### src/rtl/divisor_driver.sv
// rtl/divisor_driver.sv - initiator side of the START/NUMERADOR/DENOMINADOR divider handshake
//
// Accepts one operand pair at a time on a valid/ready input. Pairs with a
// non-zero denominator go to the external divider. A zero denominator is
// answered locally. The driver gives up on a silent divider after TIMEOUT
// cycles. The quotient, remainder and error code are held on a valid/ready
// output until the consumer takes them.
//
// Ports:
//   clk, rst              clock (rising edge), synchronous active-high reset
//   in_valid/in_ready     operand handshake, in_num / in_den operands
//   div_start             one-cycle start pulse to the divider
//   div_num/div_den       registered operands, stable while waiting
//   div_coc/div_res       divider quotient / remainder, valid with div_done
//   out_valid/out_ready   result handshake, out_coc / out_res / out_err
//   out_err               00 ok, 01 divide-by-zero, 10 timeout
//   busy                  high whenever the FSM is not idle
//   ops_cnt               results delivered since reset, wrapping

module divisor_driver #(
  parameter int SIZE    = 8,
  parameter int TIMEOUT = 64,
  parameter int CNT_W   = 16
) (
  input  logic             clk,
  input  logic             rst,
  input  logic             in_valid,
  output logic             in_ready,
  input  logic [SIZE-1:0]  in_num,
  input  logic [SIZE-1:0]  in_den,
  output logic             div_start,
  output logic [SIZE-1:0]  div_num,
  output logic [SIZE-1:0]  div_den,
  input  logic [SIZE-1:0]  div_coc,
  input  logic [SIZE-1:0]  div_res,
  input  logic             div_done,
  output logic             out_valid,
  input  logic             out_ready,
  output logic [SIZE-1:0]  out_coc,
  output logic [SIZE-1:0]  out_res,
  output logic [1:0]       out_err,
  output logic             busy,
  output logic [CNT_W-1:0] ops_cnt
);

  localparam int TW = (TIMEOUT > 2) ? $clog2(TIMEOUT) : 1;
  localparam logic [TW-1:0] T_LAST = TW'(TIMEOUT - 1);

  localparam logic [1:0] ERR_OK   = 2'b00;
  localparam logic [1:0] ERR_DIV0 = 2'b01;
  localparam logic [1:0] ERR_TOUT = 2'b10;

  typedef enum logic [1:0] {
    IDLE,
    ISSUE,
    WAIT,
    HOLD
  } state_t;

  state_t        state;
  logic [TW-1:0] tcnt;

  always_ff @(posedge clk) begin
    if (rst) begin
      state     <= IDLE;
      tcnt      <= '0;
      in_ready  <= 1'b0;
      div_start <= 1'b0;
      div_num   <= '0;
      div_den   <= '0;
      out_valid <= 1'b0;
      out_coc   <= '0;
      out_res   <= '0;
      out_err   <= ERR_OK;
      busy      <= 1'b0;
      ops_cnt   <= '0;
    end else begin
      // The start pulse only ever lives for the ISSUE cycle.
      div_start <= 1'b0;

      case (state)
        IDLE: begin
          // in_ready comes up one cycle after reset and then stays up until a pair is taken.
          in_ready <= 1'b1;
          if (in_valid && in_ready) begin
            in_ready <= 1'b0;
            busy     <= 1'b1;
            if (in_den != '0) begin
              div_num   <= in_num;
              div_den   <= in_den;
              div_start <= 1'b1;
              state     <= ISSUE;
            end else begin
              // Answer a zero denominator locally. The divider never sees it.
              out_coc   <= '1;
              out_res   <= in_num;
              out_err   <= ERR_DIV0;
              out_valid <= 1'b1;
              state     <= HOLD;
            end
          end
        end

        ISSUE: begin
          tcnt  <= '0;
          state <= WAIT;
        end

        WAIT: begin
          // div_done is checked before expiry, so a result that arrives on the last cycle is kept.
          if (div_done) begin
            out_coc   <= div_coc;
            out_res   <= div_res;
            out_err   <= ERR_OK;
            out_valid <= 1'b1;
            state     <= HOLD;
          end else if (tcnt == T_LAST) begin
            out_coc   <= '0;
            out_res   <= '0;
            out_err   <= ERR_TOUT;
            out_valid <= 1'b1;
            state     <= HOLD;
          end else begin
            tcnt <= tcnt + 1'b1;
          end
        end

        HOLD: begin
          if (out_valid && out_ready) begin
            out_valid <= 1'b0;
            ops_cnt   <= ops_cnt + 1'b1;
            in_ready  <= 1'b1;
            busy      <= 1'b0;
            state     <= IDLE;
          end
        end

        default: begin
          state <= IDLE;
        end
      endcase
    end
  end

endmodule

### config.mk
export PLATFORM = asap7
export DESIGN_NAME = divisor_driver
export DESIGN_NICKNAME = d
export VERILOG_FILES = /design/src/rtl/divisor_driver.sv
export SDC_FILE = /design/constraint.sdc
export NUM_CORES = 1
export LEC_CHECK = 0
export ABC_CLOCK_PERIOD_IN_PS = 400
export BUFFER_PORTS_ARGS = -buffer_cell BUFx4_ASAP7_75t_R
export CAP_MARGIN = 20
export CORE_MARGIN = 0.5
export CORE_UTILIZATION = 45
export CORNER = TC
export CTS_CLUSTER_DIAMETER = 10
export DETAILED_ROUTE_END_ITERATION = 10
export GPL_ROUTABILITY_DRIVEN = 0
export PLACE_DENSITY = 0.74
export SLEW_MARGIN = 5
export SYNTH_ARGS = -nofsm -noshare
export SYNTH_HDL_FRONTEND = slang
export SYNTH_SLANG_ARGS = --single-unit
### constraint.sdc
# times in ps, capacitances in fF
create_clock -name clk -period 400 [get_ports clk]
set_clock_uncertainty 20 [all_clocks]
set_input_delay 60 -clock clk [delete_from_list [all_inputs] [get_ports clk]]
set_output_delay 60 -clock clk [all_outputs]
set_load 5 [all_outputs]
### asap7_excerpts/config.mk
# From asap7/config.mk (excerpt)
# A value set with ?= is a default, which the design's own settings replace.
export DONT_USE_CELLS          = *x1p*_ASAP7* *xp*_ASAP7*
export DONT_USE_CELLS          += SDF* ICG*
export MIN_ROUTING_LAYER       ?= M2
export MIN_CLK_ROUTING_LAYER   ?= M4
export MAX_ROUTING_LAYER       ?= M7
### asap7_excerpts/tech.lef
# From asap7/lef/asap7_tech_1x_201209.lef (excerpt)
LAYER M2
  TYPE ROUTING ;
  DIRECTION HORIZONTAL ;
  WIDTH 0.018 ;
  PITCH 0.045 0.036 ;
END M2
LAYER M3
  TYPE ROUTING ;
  DIRECTION VERTICAL ;
  PITCH 0.036 ;
  WIDTH 0.018 ;
END M3
LAYER M4
  TYPE ROUTING ;
  DIRECTION HORIZONTAL ;
  PITCH 0.048 ;
  WIDTH 0.024 ;
END M4
LAYER M5
  TYPE ROUTING ;
  DIRECTION VERTICAL ;
  PITCH 0.048 ;
  WIDTH 0.024 ;
END M5
LAYER M6
  TYPE ROUTING ;
  DIRECTION HORIZONTAL ;
  PITCH 0.064 ;
  WIDTH 0.032 ;
END M6
LAYER M7
  TYPE ROUTING ;
  DIRECTION VERTICAL ;
  PITCH 0.064 ;
  WIDTH 0.032 ;
  TYPE ROUTING ;
  DIRECTION VERTICAL ;
END M7
# From asap7/lef/asap7sc7p5t_28_R_1x_220121a.lef (excerpt)
SITE asap7sc7p5t
  CLASS CORE ;
  SIZE 0.054 BY 0.270 ;
END asap7sc7p5t
### asap7_excerpts/setRC.tcl
# From asap7/setRC.tcl (excerpt)
# Resistance in kohm and capacitance in fF, per um of wire. Final timing uses extracted values instead.
set_layer_rc -layer M2 -resistance 4.62311E-02 -capacitance 1.84542E-01
set_layer_rc -layer M3 -resistance 3.63251E-02 -capacitance 1.53955E-01
set_layer_rc -layer M4 -resistance 2.03083E-02 -capacitance 1.89434E-01
set_layer_rc -layer M5 -resistance 1.93005E-02 -capacitance 1.71593E-01
set_layer_rc -layer M6 -resistance 1.18619E-02 -capacitance 1.76146E-01
set_layer_rc -layer M7 -resistance 1.25311E-02 -capacitance 1.47030E-01
set_wire_rc -signal -resistance 3.23151E-02 -capacitance 1.73323E-01
set_wire_rc -clock -resistance 5.13971E-02 -capacitance 1.44549E-01
### asap7_excerpts/cells.lib
/* Excerpt of the cell library that the flow read, with its values unchanged. Cells: for some kinds
   of gate, the type with the most total area after synthesis of run 1. Some cells of the worst
   setup path after layout of run 1 are included. Delay tables are given for some arcs of that path,
   cut to the rows and columns near its slews and loads. Of an arc's conditions, only those that set
   its delay on the path are kept. Further tables are examples, with their first few index points
   only. All files have the units and conditions of the first. Everything else is left out. */
/* asap7/lib/NLDM/asap7sc7p5t_AO_RVT_TT_nldm_211120.lib.gz */
library (asap7sc7p5t_AO_RVT_TT_nldm_211120) {
  delay_model : table_lookup;
  capacitive_load_unit (1,ff);
  leakage_power_unit : "1pW";
  time_unit : "1ps";
  voltage_unit : "1V";
  nom_temperature : 25;
  nom_voltage : 0.7;
  operating_conditions (PVT_0P7V_25C) {
    process : 1;
    temperature : 25;
    voltage : 0.7;
  }
  lu_table_template (delay_template_7x7_x1) {
    variable_1 : input_net_transition;
    variable_2 : total_output_net_capacitance;
  }
  power_lut_template (power_template_7x7_x1) {
    variable_1 : input_transition_time;
    variable_2 : total_output_net_capacitance;
  }
  cell (AO21x1_ASAP7_75t_R) {
    area : 0.08748;
    leakage_power () {
      value : 121.333;
    }
    pin (Y) {
      direction : output;
      function : "(A1 * A2) + (B)";
      max_capacitance : 46.08;
      internal_power () {
        related_pin : "B";
        when : "(!A1 * !A2)";
        rise_power (power_template_7x7_x1) {
          index_1 ("5, 10");
          index_2 ("0.72, 1.44, 2.88");
          values ( \
            "0.101072, 0.105126, 0.108445", \
            "0.096912, 0.100737, 0.104178" \
          );
        }
      }
    }
    pin (A1) {
      direction : input;
      capacitance : 0.556025;
    }
    pin (A2) {
      direction : input;
      capacitance : 0.57002;
    }
    pin (B) {
      direction : input;
      capacitance : 0.570737;
    }
  }
  cell (AO21x2_ASAP7_75t_R) {
    area : 0.10206;
    pin (Y) {
      direction : output;
      function : "(A1 * A2) + (B)";
      max_capacitance : 92.16;
      timing () {
        related_pin : "B";
        timing_sense : positive_unate;
        timing_type : combinational;
        when : "(!A1 * A2)";
        cell_rise (delay_template_7x7_x1) {
          index_1 ("10, 20");
          index_2 ("1.44, 2.88");
          values ( \
            "17.4474, 20.7418", \
            "20.6927, 23.9607" \
          );
        }
      }
    }
    pin (A1) {
      direction : input;
      capacitance : 0.556339;
    }
    pin (A2) {
      direction : input;
      capacitance : 0.5718;
    }
    pin (B) {
      direction : input;
      capacitance : 0.572446;
    }
  }
  cell (AOI221x1_ASAP7_75t_R) {
    area : 0.20412;
    pin (Y) {
      direction : output;
      function : "(!A1 * !B1 * !C) + (!A1 * !B2 * !C) + (!A2 * !B1 * !C) + (!A2 * !B2 * !C)";
      max_capacitance : 46.08;
      timing () {
        related_pin : "B1";
        timing_sense : negative_unate;
        timing_type : combinational;
        when : "(A1 * !A2 * B2 * !C)";
        cell_rise (delay_template_7x7_x1) {
          index_1 ("10, 20, 40");
          index_2 ("1.44, 2.88");
          values ( \
            "18.7248, 27.1468", \
            "21.2242, 29.6659", \
            "25.5913, 34.7657" \
          );
        }
      }
    }
    pin (A1) {
      direction : input;
      capacitance : 0.882277;
    }
    pin (A2) {
      direction : input;
      capacitance : 0.835462;
    }
    pin (B1) {
      direction : input;
      capacitance : 0.88196;
    }
    pin (B2) {
      direction : input;
      capacitance : 0.841105;
    }
    pin (C) {
      direction : input;
      capacitance : 0.869254;
    }
  }
}
/* asap7/lib/NLDM/asap7sc7p5t_INVBUF_RVT_TT_nldm_220122.lib.gz */
library (asap7sc7p5t_INVBUF_RVT_TT_nldm_211120) {
  lu_table_template (delay_template_7x7_x1) {
    variable_1 : input_net_transition;
    variable_2 : total_output_net_capacitance;
  }
  cell (BUFx3_ASAP7_75t_R) {
    area : 0.08748;
    pin (Y) {
      direction : output;
      function : "A";
      max_capacitance : 92.16;
      timing () {
        related_pin : "A";
        timing_sense : positive_unate;
        timing_type : combinational;
        cell_rise (delay_template_7x7_x1) {
          index_1 ("40, 80");
          index_2 ("11.52, 23.04, 46.08");
          values ( \
            "40.228, 55.5787, 85.9752", \
            "47.4627, 62.842, 93.3083" \
          );
        }
      }
    }
    pin (A) {
      direction : input;
      capacitance : 0.62959;
    }
  }
  cell (INVx1_ASAP7_75t_R) {
    area : 0.04374;
    leakage_power () {
      value : 51.1588;
    }
    pin (Y) {
      direction : output;
      function : "!A";
      max_capacitance : 46.08;
    }
    pin (A) {
      direction : input;
      capacitance : 0.619928;
    }
  }
}
/* asap7/lib/NLDM/asap7sc7p5t_OA_RVT_TT_nldm_211120.lib.gz */
library (asap7sc7p5t_OA_RVT_TT_nldm_211120) {
  cell (OA211x2_ASAP7_75t_R) {
    area : 0.11664;
    leakage_power () {
      value : 158.446;
    }
    pin (Y) {
      direction : output;
      function : "(A1 * B * C) + (A2 * B * C)";
      max_capacitance : 92.16;
    }
    pin (A1) {
      direction : input;
      capacitance : 0.488092;
    }
    pin (A2) {
      direction : input;
      capacitance : 0.516908;
    }
    pin (B) {
      direction : input;
      capacitance : 0.393812;
    }
    pin (C) {
      direction : input;
      capacitance : 0.404454;
    }
  }
}
/* asap7/lib/NLDM/asap7sc7p5t_SEQ_RVT_TT_nldm_220123.lib */
library (asap7sc7p5t_SEQ_RVT_TT_nldm_220123) {
  lu_table_template (delay_template_7x7) {
    variable_1 : input_net_transition;
    variable_2 : total_output_net_capacitance;
  }
  power_lut_template (passive_power_template_7x1) {
    variable_1 : input_transition_time;
  }
  cell (DFFHQNx1_ASAP7_75t_R) {
    area : 0.2916;
    leakage_power () {
      value : 229.737;
    }
    pin (QN) {
      direction : output;
      function : "IQN";
      max_capacitance : 46.08;
      timing () {
        related_pin : "CLK";
        timing_sense : non_unate;
        timing_type : rising_edge;
        cell_fall (delay_template_7x7) {
          index_1 ("10, 20, 40");
          index_2 ("1.44, 2.88, 5.76, 11.52");
          values ( \
            "52.3665, 60.6831, 73.1098, 93.7363", \
            "55.6394, 63.9543, 76.3841, 97.0178", \
            "61.2689, 69.5821, 82.014, 102.663" \
          );
        }
      }
    }
    pin (CLK) {
      direction : input;
      capacitance : 0.474736;
      internal_power () {
        when : "(!D * !QN)";
        fall_power (passive_power_template_7x1) {
          index_1 ("5, 10");
          values ( \
            "0.573837, 0.570405" \
          );
        }
      }
    }
    pin (D) {
      direction : input;
      capacitance : 0.558822;
    }
    ff (IQN,IQNN) {
      clocked_on : "CLK";
      next_state : "!D";
    }
  }
}
/* asap7/lib/NLDM/asap7sc7p5t_SIMPLE_RVT_TT_nldm_211120.lib.gz */
library (asap7sc7p5t_SIMPLE_RVT_TT_nldm_211120) {
  lu_table_template (delay_template_7x7_x1) {
    variable_1 : input_net_transition;
    variable_2 : total_output_net_capacitance;
  }
  cell (AND4x1_ASAP7_75t_R) {
    area : 0.10206;
    pin (Y) {
      direction : output;
      function : "(A * B * C * D)";
      max_capacitance : 46.08;
      timing () {
        related_pin : "C";
        timing_sense : positive_unate;
        timing_type : combinational;
        cell_rise (delay_template_7x7_x1) {
          index_1 ("40, 80");
          index_2 ("0.72, 1.44");
          values ( \
            "35.315, 39.5005", \
            "40.4174, 44.717" \
          );
        }
      }
    }
    pin (A) {
      direction : input;
      capacitance : 0.59462;
    }
    pin (B) {
      direction : input;
      capacitance : 0.552521;
    }
    pin (C) {
      direction : input;
      capacitance : 0.549304;
    }
    pin (D) {
      direction : input;
      capacitance : 0.567779;
    }
  }
  cell (OR3x1_ASAP7_75t_R) {
    area : 0.08748;
    pin (Y) {
      direction : output;
      function : "(A) + (B) + (C)";
      max_capacitance : 46.08;
      timing () {
        related_pin : "C";
        timing_sense : positive_unate;
        timing_type : combinational;
        cell_fall (delay_template_7x7_x1) {
          index_1 ("5, 10, 20");
          index_2 ("2.88, 5.76, 11.52");
          values ( \
            "37.4773, 47.77, 66.8839", \
            "38.621, 48.8835, 68.0187", \
            "40.6799, 50.9759, 70.111" \
          );
        }
      }
    }
    pin (A) {
      direction : input;
      capacitance : 0.591509;
    }
    pin (B) {
      direction : input;
      capacitance : 0.553062;
    }
    pin (C) {
      direction : input;
      capacitance : 0.553348;
    }
  }
  cell (OR4x1_ASAP7_75t_R) {
    area : 0.10206;
    pin (Y) {
      direction : output;
      function : "(A) + (B) + (C) + (D)";
      max_capacitance : 46.08;
      timing () {
        related_pin : "A";
        timing_sense : positive_unate;
        timing_type : combinational;
        cell_fall (delay_template_7x7_x1) {
          index_1 ("20, 40, 80");
          index_2 ("0.72, 1.44");
          values ( \
            "34.8746, 38.9533", \
            "40.6072, 44.657", \
            "49.3428, 53.5045" \
          );
        }
      }
    }
    pin (A) {
      direction : input;
      capacitance : 0.596175;
    }
    pin (B) {
      direction : input;
      capacitance : 0.551855;
    }
    pin (C) {
      direction : input;
      capacitance : 0.547777;
    }
    pin (D) {
      direction : input;
      capacitance : 0.567232;
    }
  }
}
=== Use of the excerpt's cells after synthesis of run 1 ===
{| class="wikitable"
|+ Instances and area
! cell type !! count !! area of all instances (um^2)
|-
| DFFHQNx1 || 62 || 18.079
|-
| AO21x1 || 52 || 4.549
|-
| INVx1 || 65 || 2.843
|-
| OA211x2 || 24 || 2.799
|-
| AND4x1 || 16 || 1.633
|-
| OR3x1 || 10 || 0.875
|-
| AO21x2 || 8 || 0.816
|-
| OR4x1 || 7 || 0.714
|-
| AOI221x1 || 2 || 0.408
|-
| BUFx3 || 2 || 0.175
|-
| types not in the excerpt (19) || 99 || 9.783
|-
| total || 347 || 42.676
|}

=== Cell delays on the worst setup path of the routed design of run 1 ===
With extracted wires. A load is pins plus wire; the timer also models wire resistance, so a delay can differ from the table's value at that load.

* Kind: register to register
* Launch clock arrival: 61.3 ps

{| class="wikitable"
|+ Arc by arc
! cell type !! timing arc !! edges !! input wire delay (ps) !! input transition (ps) !! fanout !! load capacitance (fF) !! arc delay (ps)
|-
| DFFHQNx1 || CLK->QN || rise->fall || 0.0 || 32.9 || 5 || 4.04 || 72.3
|-
| OR4x1 || A->Y || fall->fall || 0.6 || 44.3 || 2 || 1.35 || 45.1
|-
| OR3x1 || C->Y || fall->fall || 0.1 || 18.9 || 5 || 4.54 || 46.2
|-
| AOI221x1 || B1->Y || fall->rise || 0.5 || 39.1 || 2 || 2.74 || 33.6
|-
| BUFx3 || A->Y || rise->rise || 0.1 || 47.5 || 17 || 12.72 || 42.0
|-
| AND4x1 || C->Y || rise->rise || 2.6 || 44.8 || 1 || 0.71 || 35.8
|-
| AO21x2 || B->Y || rise->rise || 0.1 || 15.5 || 1 || 0.65 || 17.4
|}

* Arrival time: 357.7 ps
* Data required time: 429.9 ps
* Setup slack: 72.3 ps

==> reports/metrics.csv, run 1 <==
stage,metric,value,unit
run_status,outcome,completed,
worst_setup_path,CP Launch Point,tcnt[0]$_SDFFE_PP0P_,
worst_setup_path,Setup crit end kind,register,
synth,Synth Cell Area,42.7,um^2
pwr,sw power,222,uW
pwr,Leak,0.0562,uW
drt,First-pass DRT Iterations,4,
clock_tree,Clock Latency Late Sink,62,ps
pwr,Max IR drop VDD,3.84,mV
floorplan,Initial Util,0.467,
pwr,PwrDens,11600,mW/mm^2
pwr,Clk pwr share,0.205,
synth,#FFs+latches synth,62,
worst_setup_path,r2r worst-path depth,6,
drt,Routed wire per std cell,1.63,um
grt,total gr overflow,0,
timing,setup TNS,0,ps
timing,Final WS setup,72.3,ps
cells_and_area,Final nets,472,
clock_tree,post-CTS sizing,0,
grt,first-pass GRT wire length,1350,um
synth,"FFs w/ async S/R, synth",0,
timing,Fin. Hold Viols,0,
synth,sequential area share after synthesis,0.424,
grt,vias in the first global route,3194,
run,Max-cap violations,0,
worst_setup_path,Startpoint Class,register,
timing,Setup Viol. Count Final,0,
worst_setup_path,RR Endpoint,out_res[2]$_SDFFE_PP0P_,
cells_and_area,# diodes,0,
drt,Detail Route Antenna Nets,0,
clock_tree,Max H-tree Level,3,
drt,DRT iter0 DRCs,70,
drt,DR DRC count,0,
synth,Most used DFF post-synth,DFFHQNx1,
cells_and_area,layout cell share with drive strength beyond 1,0.391,
timing,Slew headroom,0.681,
pwr,Int Pwr,411,uW
timing,Slew @ Worst Pin,102,ps
synth,average size of a mapped cell,0.123,um^2
floorplan,DIE AREA,115,um^2
worst_setup_path,type of the worst setup path,reg2reg,
clock_tree,CTS tree,done,
floorplan,Die Span Y,10.7,um
cells_and_area,"commonest non-fill, non-tap cells in the layout","BUFx4, INVx1, DFFHQNx1",
cells_and_area,"most common cell after layout, fill and taps aside",BUFx4,
timing,Max Transition Viols Final,0,
worst_setup_path,worst-path maximum fanout,17,
synth,Cell variety after synth,29,
drt,routed vias,3353,
clock_tree,clk slew on worst S/H paths,33,ps
floorplan,Top Ports,91,
clock_tree,Num Clock Sinks,62,
clock_tree,Max clock buf depth,2,
cells_and_area,Area Growth Syn to Fin,27.9,%
worst_setup_path,"Req. time, crit path",430,ps
clock_tree,total CTS buffers,9,
timing,RSZ-0062 raised after global routing,false,
clock_tree,Post-CTS Setup Bufs,0,
worst_setup_path,RR Startpoint,tcnt[0]$_SDFFE_PP0P_,
floorplan,Core ar.,91.3,um^2
pwr,sequential power share,0.393,
place,PortBufs,90,
grt,largest net degree at the start of global routing,33,
synth,syn nets,384,
floorplan,# rows,35,
cells_and_area,Post-Layout Cell Count,510,
worst_setup_path,R2R setup slack,72,ps
place,dpl hpwl,602,um
place,placed insts,494,
drt,WL final,831,um
synth,Yosys warning count,1,
place,post-placement setup slack,36.8,ps
pwr,Sw Share,0.350,
timing,min Tclk post-route,328,ps
cells_and_area,fillers,483,
min_path,hold crit path type,in2reg,
worst_setup_path,critical path arrival,358,ps
timing,Highest Clock Rate,3050,MHz
grt,Tot GR Track Use,0.0909,
clock_tree,Root Driver,BUFx2,
pwr,Logic pwr share,0.402,
timing,fin crit share,0.819,
clock_tree,hold buffers post-CTS,0,
floorplan,Die W,10.7,um
synth,Cells after Synth,347,
worst_setup_path,end point of the critical path,out_res[2]$_SDFFE_PP0P_,
drt,vias per std cell,6.57,
## cells by family after synthesis
family / share of synthesized area
compound gates: 0.238
simple gates: 0.201
buf+inv: 0.107
flops: 0.424
xor+xnor: 0.0301
## layer usage
layer / global-route usage / routed length, um / up-vias
M3: 0.180 / 392 / 209
M1: - / - / 1346
M5: 0.0342 / 34 / 0
M6: 0 / 0 / 0
M2: 0.198 / 319 / 1739
M7: 0 / 0 / -
M4: 0.0323 / 85 / 59
## worst min-delay path by stage
| stage | start | endpoint | slack [ps] | cells past startpoint |
|---|---|---|---|---|
| global route | rst | in_ready$_SDFFE_PP0P_ | 5 | 2 |
| floorplan | tcnt[5]$_SDFFE_PP0P_ | tcnt[5]$_SDFFE_PP0P_ | 30 | 1 |
| finish | rst | in_ready$_SDFFE_PP0P_ | 8 | 2 |
| detailed placement | tcnt[5]$_SDFFE_PP0P_ | tcnt[5]$_SDFFE_PP0P_ | 32 | 1 |
| global placement | tcnt[5]$_SDFFE_PP0P_ | tcnt[5]$_SDFFE_PP0P_ | 32 | 1 |
| CTS | rst | out_valid$_SDFFE_PP0P_ | 7 | 2 |
## per-stage QoR
stage	utilization	hold WS, ps	cell area, um^2	power, uW
floorplan	-	30.1	42.7	447
global placement	0.580	31.6	53.0	510
detailed placement	0.580	31.6	53.0	511
CTS	0.598	7.42	54.6	633
global route	0.598	4.74	54.6	651
finish	0.598	7.90	54.6	632
## sequential cells by signal, indices dropped and copies added, names as in the netlist
| signal | cells |
|---|---|
| out_res | 8 |
| div_start | 1 |
| div_den | 8 |
| out_valid | 1 |
| ops_cnt | 16 |
| tcnt | 6 |
| busy | 1 |
| in_ready | 1 |
| div_num | 8 |
| state | 2 |
| out_coc | 8 |
| out_err | 2 |
## cells in the mapped netlist, types with 3 or more instances
cell / n / share of area
INVx1: 65 / 0.067
BUFx2: 19 / 0.032
DFFHQNx1: 62 / 0.42
OR2x2: 3 / 0.0061
OA211x2: 24 / 0.066
NOR2x1: 13 / 0.027
OAI21x1: 4 / 0.011
AO21x1: 52 / 0.11
OR4x1: 7 / 0.017
AO21x2: 8 / 0.019
AND2x2: 12 / 0.025
NAND2x1: 10 / 0.020
OR5x1: 3 / 0.0082
AND4x1: 16 / 0.038
AOI21x1: 4 / 0.011
AND3x1: 14 / 0.029
XNOR2x2: 8 / 0.030
OR3x1: 10 / 0.020
## final cells by class
class,instances,area [um^2],share of cell area
clock buffers,12,1.28,0.0235
repair buffers,99,9.97,0.183
well taps,70,2.04,0.0374
inverters,65,2.84,0.0521
clock inverters,4,0.321,0.00588
multi-input cells,198,20.0,0.367
flip-flops and latches,62,18.1,0.331
## critical path, cell delays in order (launching register included)
cell and delay (ps):
DFFHQNx1 72, OR4x1 45, OR3x1 46, AOI221x1 34, BUFx3 42, AND4x1 36, AO21x2 17
## power by group through the flow
stage	combinational [uW]	sequential, uW	clock, uW
2_1_floorplan	193	254	0
3_3_place_gp	253	257	0
3_5_place_dp	254	257	0
4_1_cts	255	248	130
5_1_grt	265	250	136
6_report	254	248	130
Note: power is estimated with default switching activity, not from simulation.
==> inputs of run 2 (changes only) <==
ABC_CLOCK_PERIOD_IN_PS = 285   (was 400)
PLACE_DENSITY = 0.77   (was 0.74)
clock period = 285 ps   (was 400 ps; I/O delays follow)
==> run 2 against run 1 <==
Compared with the run above: the run now ends with negative setup slack unresolved; die area unchanged; total power is 48% higher; routed wire length is 4.8% higher; final cell count is 9.4% higher; register-to-register slack got worse by 77 ps; non-clock buffer count rose by 48; sequential cell count unchanged; setup slack worse by 77 ps; largest power group unchanged.
==> reports/metrics.csv, run 2 (synthesis gave the netlist of run 1 again) <==
stage,metric,value,unit,change
grt,total gr overflow,0,,unchanged
worst_setup_path,critical path arrival,319,ps,-39 ps
cells_and_area,max reg flops,16,,unchanged
grt,first-pass GRT wire length,1430,um,+5.9%
timing,Setup Viol. Count Final,9,,+9
cells_and_area,# diodes,0,,unchanged
cells_and_area,"commonest non-fill, non-tap cells in the layout","BUFx4, INVx1, DFFHQNx1",,
cells_and_area,Post-Layout Cell Count,558,,+9.4%
clock_tree,CTS tree,done,,
clock_tree,total CTS buffers,9,,unchanged
timing,Slew @ Worst Pin,76.8,ps,-25.2 ps
worst_setup_path,Startpoint Class,register,,
floorplan,Core ar.,91.3,um^2,unchanged
timing,fin crit share,1.02,,+0.197
floorplan,DIE AREA,115,um^2,unchanged
clock_tree,Max clock buf depth,2,,unchanged
cells_and_area,Area Growth Syn to Fin,38.7,%,
cells_and_area,Final nets,521,,+10%
min_path,Hold Crit Depth,4,,+2
run_status,failing checks,negative setup slack,,
pwr,Max IR drop VDD,4.74,mV,+23%
clock_tree,Max H-tree Level,3,,unchanged
floorplan,Top Ports,91,,unchanged
floorplan,Initial Util,0.467,,unchanged
place,PortBufs,90,,unchanged
pwr,PwrDens,15800,mW/mm^2,+37%
worst_setup_path,RR Startpoint,tcnt[0]$_SDFFE_PP0P_,,
timing,Highest Clock Rate,3450,MHz,+13%
run,Max-cap violations,0,,unchanged
timing,Fin. Hold Viols,0,,unchanged
drt,Routed wire per std cell,1.56,um,-4.2%
grt,largest net degree at the start of global routing,28,,-15%
floorplan,# rows,35,,unchanged
timing,min Tclk post-route,290,ps,-38.2 ps
run_status,outcome,finished with violations,,
grt,Tot GR Track Use,0.0964,,+0.00547
worst_setup_path,RR Endpoint,out_coc[0]$_SDFFE_PP0P_,,
clock_tree,Root Driver,BUFx2,,
place,dpl hpwl,631,um,+4.7%
drt,vias per std cell,6.26,,-4.7%
cells_and_area,"most common cell after layout, fill and taps aside",BUFx4,,
clock_tree,Num Clock Sinks,62,,unchanged
clock_tree,Clock Latency Late Sink,61,ps,about the same
drt,DR DRC count,0,,unchanged
drt,Detail Route Antenna Nets,0,,unchanged
min_path,hold path startpoint,in_valid,,
worst_setup_path,type of the worst setup path,reg2reg,,
timing,Slew headroom,0.760,,+0.0789
worst_setup_path,Setup crit end kind,register,,
drt,routed vias,3495,,+4.2%
worst_setup_path,r2r worst-path depth,7,,+1
timing,Final WS setup,-4.53,ps,-76.8 ps
cells_and_area,fillers,464,,-3.9%
worst_setup_path,R2R setup slack,-5,ps,-77 ps
cells_and_area,Biggest register,ops_cnt,,
cells_and_area,layout cell share with drive strength beyond 1,0.459,,+0.0681
floorplan,Die W,10.7,um,unchanged
floorplan,Die Span Y,10.7,um,unchanged
place,placed insts,518,,+4.9%
grt,vias in the first global route,3401,,+6.5%
drt,First-pass DRT Iterations,2,,-2
drt,WL final,871,um,+4.8%
min_path,hold crit path type,in2reg,,
min_path,Hold Crit Endpoint,state[0]$_SDFFE_PP0P_,,
pwr,Leak,0.0645,uW,+15%
clock_tree,clk slew on worst S/H paths,32,ps,about the same
pwr,overall power,937,uW,+48%
timing,Max Transition Viols Final,0,,unchanged
drt,DRT iter0 DRCs,117,,+67%
timing,RSZ-0062 raised after global routing,true,,
worst_setup_path,"Req. time, crit path",315,ps,-115 ps
worst_setup_path,worst-path maximum fanout,15,,-2
worst_setup_path,CP Launch Point,tcnt[0]$_SDFFE_PP0P_,,
## run 2: cell types whose count changed in the layout (fill, tap and decap cells not counted), sizes merged
cell,before,now
BUF,111,161
INV,69,66
NAND2,11,12
## run 2: worst max-delay path by stage
stage                                          end  slack [ps]  cells after the start
after global routing        out_valid$_SDFFE_PP0P_         -12                      7
final                      out_coc[0]$_SDFFE_PP0P_          -5                      7
after global placement     out_coc[2]$_SDFFE_PP0P_         -22                      7
after detailed placement   out_coc[5]$_SDFFE_PP0P_         -22                      7
after floorplan            out_res[0]$_SDFFE_PP0P_         -38                      6
after CTS                 ops_cnt[13]$_SDFFE_PP0P_          -4                      5
## run 2: worst max-delay path, stage by stage, from the launching register on
cell      delay, ps
DFFHQNx1         60
OR4x1            41
OR3x1            38
AOI221x1         21
BUFx6f           28
BUFx6f           22
AO21x1           17
OA211x2          26
## run 2: cell type report
cell class | count | area [um^2] | share of cell area
Multi-Input combinational cell | 199 | 20.3 | 0.343
Tap cell | 70 | 2.04 | 0.0345
Sequential cell | 62 | 18.1 | 0.305
Inverter | 65 | 2.86 | 0.0483
Clock buffer | 14 | 1.69 | 0.0286
Clock inverter | 1 | 0.0729 | 0.00123
Timing Repair Buffer | 147 | 14.2 | 0.239
## run 2: power by group
| part | switching [uW] | leakage, uW | internal, uW | total, uW |
|---|---|---|---|---|
| logic | 204 | 0.0486 | 190 | 395 |
| registers | 16.1 | 0.0137 | 328 | 344 |
| clock network | 91.4 | 0.00223 | 107 | 198 |
## run 2: metrics by stage
stage	TNS, ps	hold WS, ps	util	cell area [um^2]	setup WS (ps)
2_1_floorplan	-513	30.1	-	42.8	-38.1
5_1_grt	-130	5.09	0.648	59.2	-11.7
3_5_place_dp	-498	32.8	0.605	55.3	-22.3
3_3_place_gp	-488	31.5	0.605	55.3	-21.7
6_report	-34.6	8.95	0.648	59.2	-4.53
4_1_cts	-11.1	1.93	0.642	58.6	-3.79
## run 2: timing repair
action,CTS,global route
setup endpoints to repair,31,19
hold buffers,16,1
gates resized for setup,3,0
setup buffers,2,5
pin swaps,3,5
gates cloned,1,0
endpoints found under the hold margin,18,1
## run 2: layer usage
metal / track usage / routed length (um) / up-vias
M1: - / - / 1444
M2: 0.215 / 348 / 1797
M3: 0.191 / 411 / 195
M4: 0.0309 / 77 / 59
M5: 0.0342 / 33 / 0
M6: 0 / 0 / 0
M7: 0 / 0 / -
==> inputs of run 3 (changes only) <==
BUFFER_PORTS_ARGS = default   (was -buffer_cell BUFx4_ASAP7_75t_R)
DONT_BUFFER_PORTS = 1   (was default)
PLACE_DENSITY = 0.67   (was 0.77)
REMOVE_ABC_BUFFERS = 1   (was default)
==> run 3 against run 2 <==
Compared with the run above: fmax increased by 0.13%; global-route usage increased by 0.050 points; first-iteration DRC count decreased by 17%; sequential cell count unchanged; combinational power decreased by 6.6%; largest power group unchanged; utilization decreased by 4.9 points; the flow still finishes with violations (negative setup slack); register-to-register slack about the same; die area unchanged; setup slack improved by 0.37 ps; sequential power about the same.
==> reports/metrics.csv, run 3 (synthesis gave the netlist of run 1 again) <==
stage,metric,value,unit,change
run_status,outcome,finished with violations,,
run_status,failing checks,negative setup slack,,
pwr,Clk pwr share,0.229,,+0.018
cells_and_area,Biggest register,ops_cnt,,
drt,DRT iter0 DRCs,97,,-17%
place,post-placement setup slack,-12.3,ps,+10.0 ps
drt,Routed wire per std cell,1.67,um,+7.3%
clock_tree,total CTS buffers,9,,unchanged
pwr,Logic pwr share,0.400,,-0.021
place,placed inst area,46.1,um^2,-17%
worst_setup_path,largest stage delay on the critical path,59,ps,about the same
floorplan,Core ar.,91.3,um^2,unchanged
grt,vias in the first global route,3264,,-4.0%
clock_tree,Max H-tree Level,3,,unchanged
floorplan,# rows,35,,unchanged
timing,Final WS setup,-4.17,ps,+0.365 ps
grt,largest net degree at the start of global routing,36,,+29%
grt,total gr overflow,0,,unchanged
clock_tree,clk slew on worst S/H paths,33,ps,about the same
floorplan,Die W,10.7,um,unchanged
floorplan,DIE AREA,115,um^2,unchanged
cells_and_area,Area Growth Syn to Fin,28.2,%,
worst_setup_path,"Req. time, crit path",325,ps,+10 ps
worst_setup_path,type of the worst setup path,reg2reg,,
pwr,sw power,321,uW,+2.9%
cells_and_area,"commonest non-fill, non-tap cells in the layout","BUFx2, INVx1, DFFHQNx1",,
drt,Detail Route Antenna Nets,0,,unchanged
place,dpl hpwl,597,um,-5.4%
worst_setup_path,R2R setup slack,-4,ps,about the same
drt,DR DRC count,0,,unchanged
clock_tree,Max clock buf depth,2,,unchanged
drt,M3 WL,418,um,+1.7%
pwr,Leak,0.0546,uW,-15%
place,placed insts,428,,-17%
pwr,Int Pwr,602,uW,-3.6%
timing,Max Transition Viols Final,0,,unchanged
worst_setup_path,CP bufs+invs,1,,-1
timing,Setup Viol. Count Final,20,,+11
timing,fin crit share,1.01,,-0.00128
drt,WL final,891,um,+2.3%
timing,Fin. Hold Viols,0,,unchanged
cells_and_area,Finished Core Util,0.599,,-0.0488
worst_setup_path,"critical path, cell by cell",OR4x1 -> OR3x2 -> AOI221x1 -> BUFx6f -> NAND2x2 -> AO32x1,,
clock_tree,Root Driver,BUFx2,,
pwr,Max IR drop VDD,4.25,mV,-10%
timing,min Tclk post-route,289,ps,-0.365 ps
cells_and_area,Final nets,494,,-5.2%
cells_and_area,max reg flops,16,,unchanged
clock_tree,CTS tree,done,,
worst_setup_path,r2r worst-path depth,6,,-1
cells_and_area,"most common cell after layout, fill and taps aside",BUFx2,,
pwr,sequential power share,0.371,,+0.004
pwr,PwrDens,16900,mW/mm^2,+6.6%
run,Max-cap violations,0,,unchanged
grt,Tot GR Track Use,0.0969,,+0.000500
pwr,Sw Share,0.347,,+0.0147
drt,wl on M2,333,um,-4.3%
worst_setup_path,Setup crit end kind,register,,
worst_setup_path,"delay-heaviest family, CP",simple AND/OR/NAND/NOR gates,,
timing,Highest Clock Rate,3460,MHz,+0.13%
worst_setup_path,Crit-path slowest cell,DFFHQNx1,,
place,PortBufs,0,,-100%
timing,Slew @ Worst Pin,81.9,ps,+5.10 ps
drt,routed vias,3434,,-1.7%
drt,DR WL M4,101,um,+31%
clock_tree,Clock Latency Late Sink,63,ps,+2 ps
floorplan,Initial Util,0.467,,unchanged
cells_and_area,Post-Layout Cell Count,532,,-4.7%
grt,first-pass GRT wire length,1440,um,+0.98%
cells_and_area,layout cell share with drive strength beyond 1,0.429,,-0.0304
timing,Slew headroom,0.744,,-0.0159
min_path,hold crit path type,in2reg,,
worst_setup_path,Critical Path Stages,6,,-1
worst_setup_path,Startpoint Class,register,,
pwr,overall power,923,uW,-1.4%
clock_tree,Num Clock Sinks,62,,unchanged
worst_setup_path,critical path arrival,329,ps,+10 ps
timing,RSZ-0062 raised after global routing,true,,
drt,First-pass DRT Iterations,3,,+1
cells_and_area,# diodes,0,,unchanged
min_path,Hold Crit Depth,3,,-1
cells_and_area,post-route cell area,54.7,um^2,-7.5%
floorplan,Top Ports,91,,unchanged
drt,vias per std cell,6.45,,+3.1%
worst_setup_path,worst-path maximum fanout,19,,+4
floorplan,Die Span Y,10.7,um,unchanged
[run 3: worst paths after layout]
kind | start | endpoint
worst min-delay path | in_den[5] | div_den[5]$_SDFFE_PP0P_
worst min register to register | tcnt[5]$_SDFFE_PP0P_ | tcnt[5]$_SDFFE_PP0P_
worst max-delay path | tcnt[3]$_SDFFE_PP0P_ | out_err[1]$_SDFFE_PP0P_
worst max register to register | tcnt[3]$_SDFFE_PP0P_ | out_err[1]$_SDFFE_PP0P_
[run 3: routing by layer]
layer  GRT usage  up-vias  share of wire
M3         0.187      216           0.47
M6             0        0              0
M1             -     1391              -
M2         0.216     1774           0.37
M5        0.0264        0          0.043
M7             0        -              0
M4        0.0463       53           0.11
[run 3: through the flow]
step | hold WS (ps) | TNS [ps]
after floorplan | 17.5 | -5752
after global placement | 21.1 | -121
after detailed placement | 20.5 | -237
after CTS | 0.148 | -26.0
after global routing | 0.366 | -188
final | 4.54 | -36.8
[run 3: layout make-up]
type | count | area, um^2
Clock buffer | 14 | 1.74
Multi-Input combinational cell | 199 | 20.3
Inverter | 65 | 2.84
Tap cell | 70 | 2.04
Fill cell | 481 | 36.6
Timing Repair Buffer | 120 | 9.49
Clock inverter | 2 | 0.190
Sequential cell | 62 | 18.1
[run 3: tightest hold or removal path, stage by stage]
cell and delay, ps:
BUFx2 15, OA211x2 29, BUFx2 19
[run 3: power by group through the flow]
stage / Sequential (uW) / Combinational [uW] / Clock, uW
after floorplan: 369 / 239 / 0
after global placement: 355 / 313 / 0
after detailed placement: 355 / 315 / 0
after CTS: 343 / 364 / 213
after global routing: 345 / 384 / 222
final: 343 / 369 / 211
[run 3: timing repair]
| item | 4_1_cts | 5_1_grt |
|---|---|---|
| endpoints found under the hold margin | 48 | 17 |
| resized for setup | 4 | 1 |
| setup endpoints to repair | 32 | 31 |
| setup buffers | 1 | 1 |
| gates cloned | 1 | 0 |
| pin swaps | 11 | 3 |
| hold buffers | 71 | 14 |
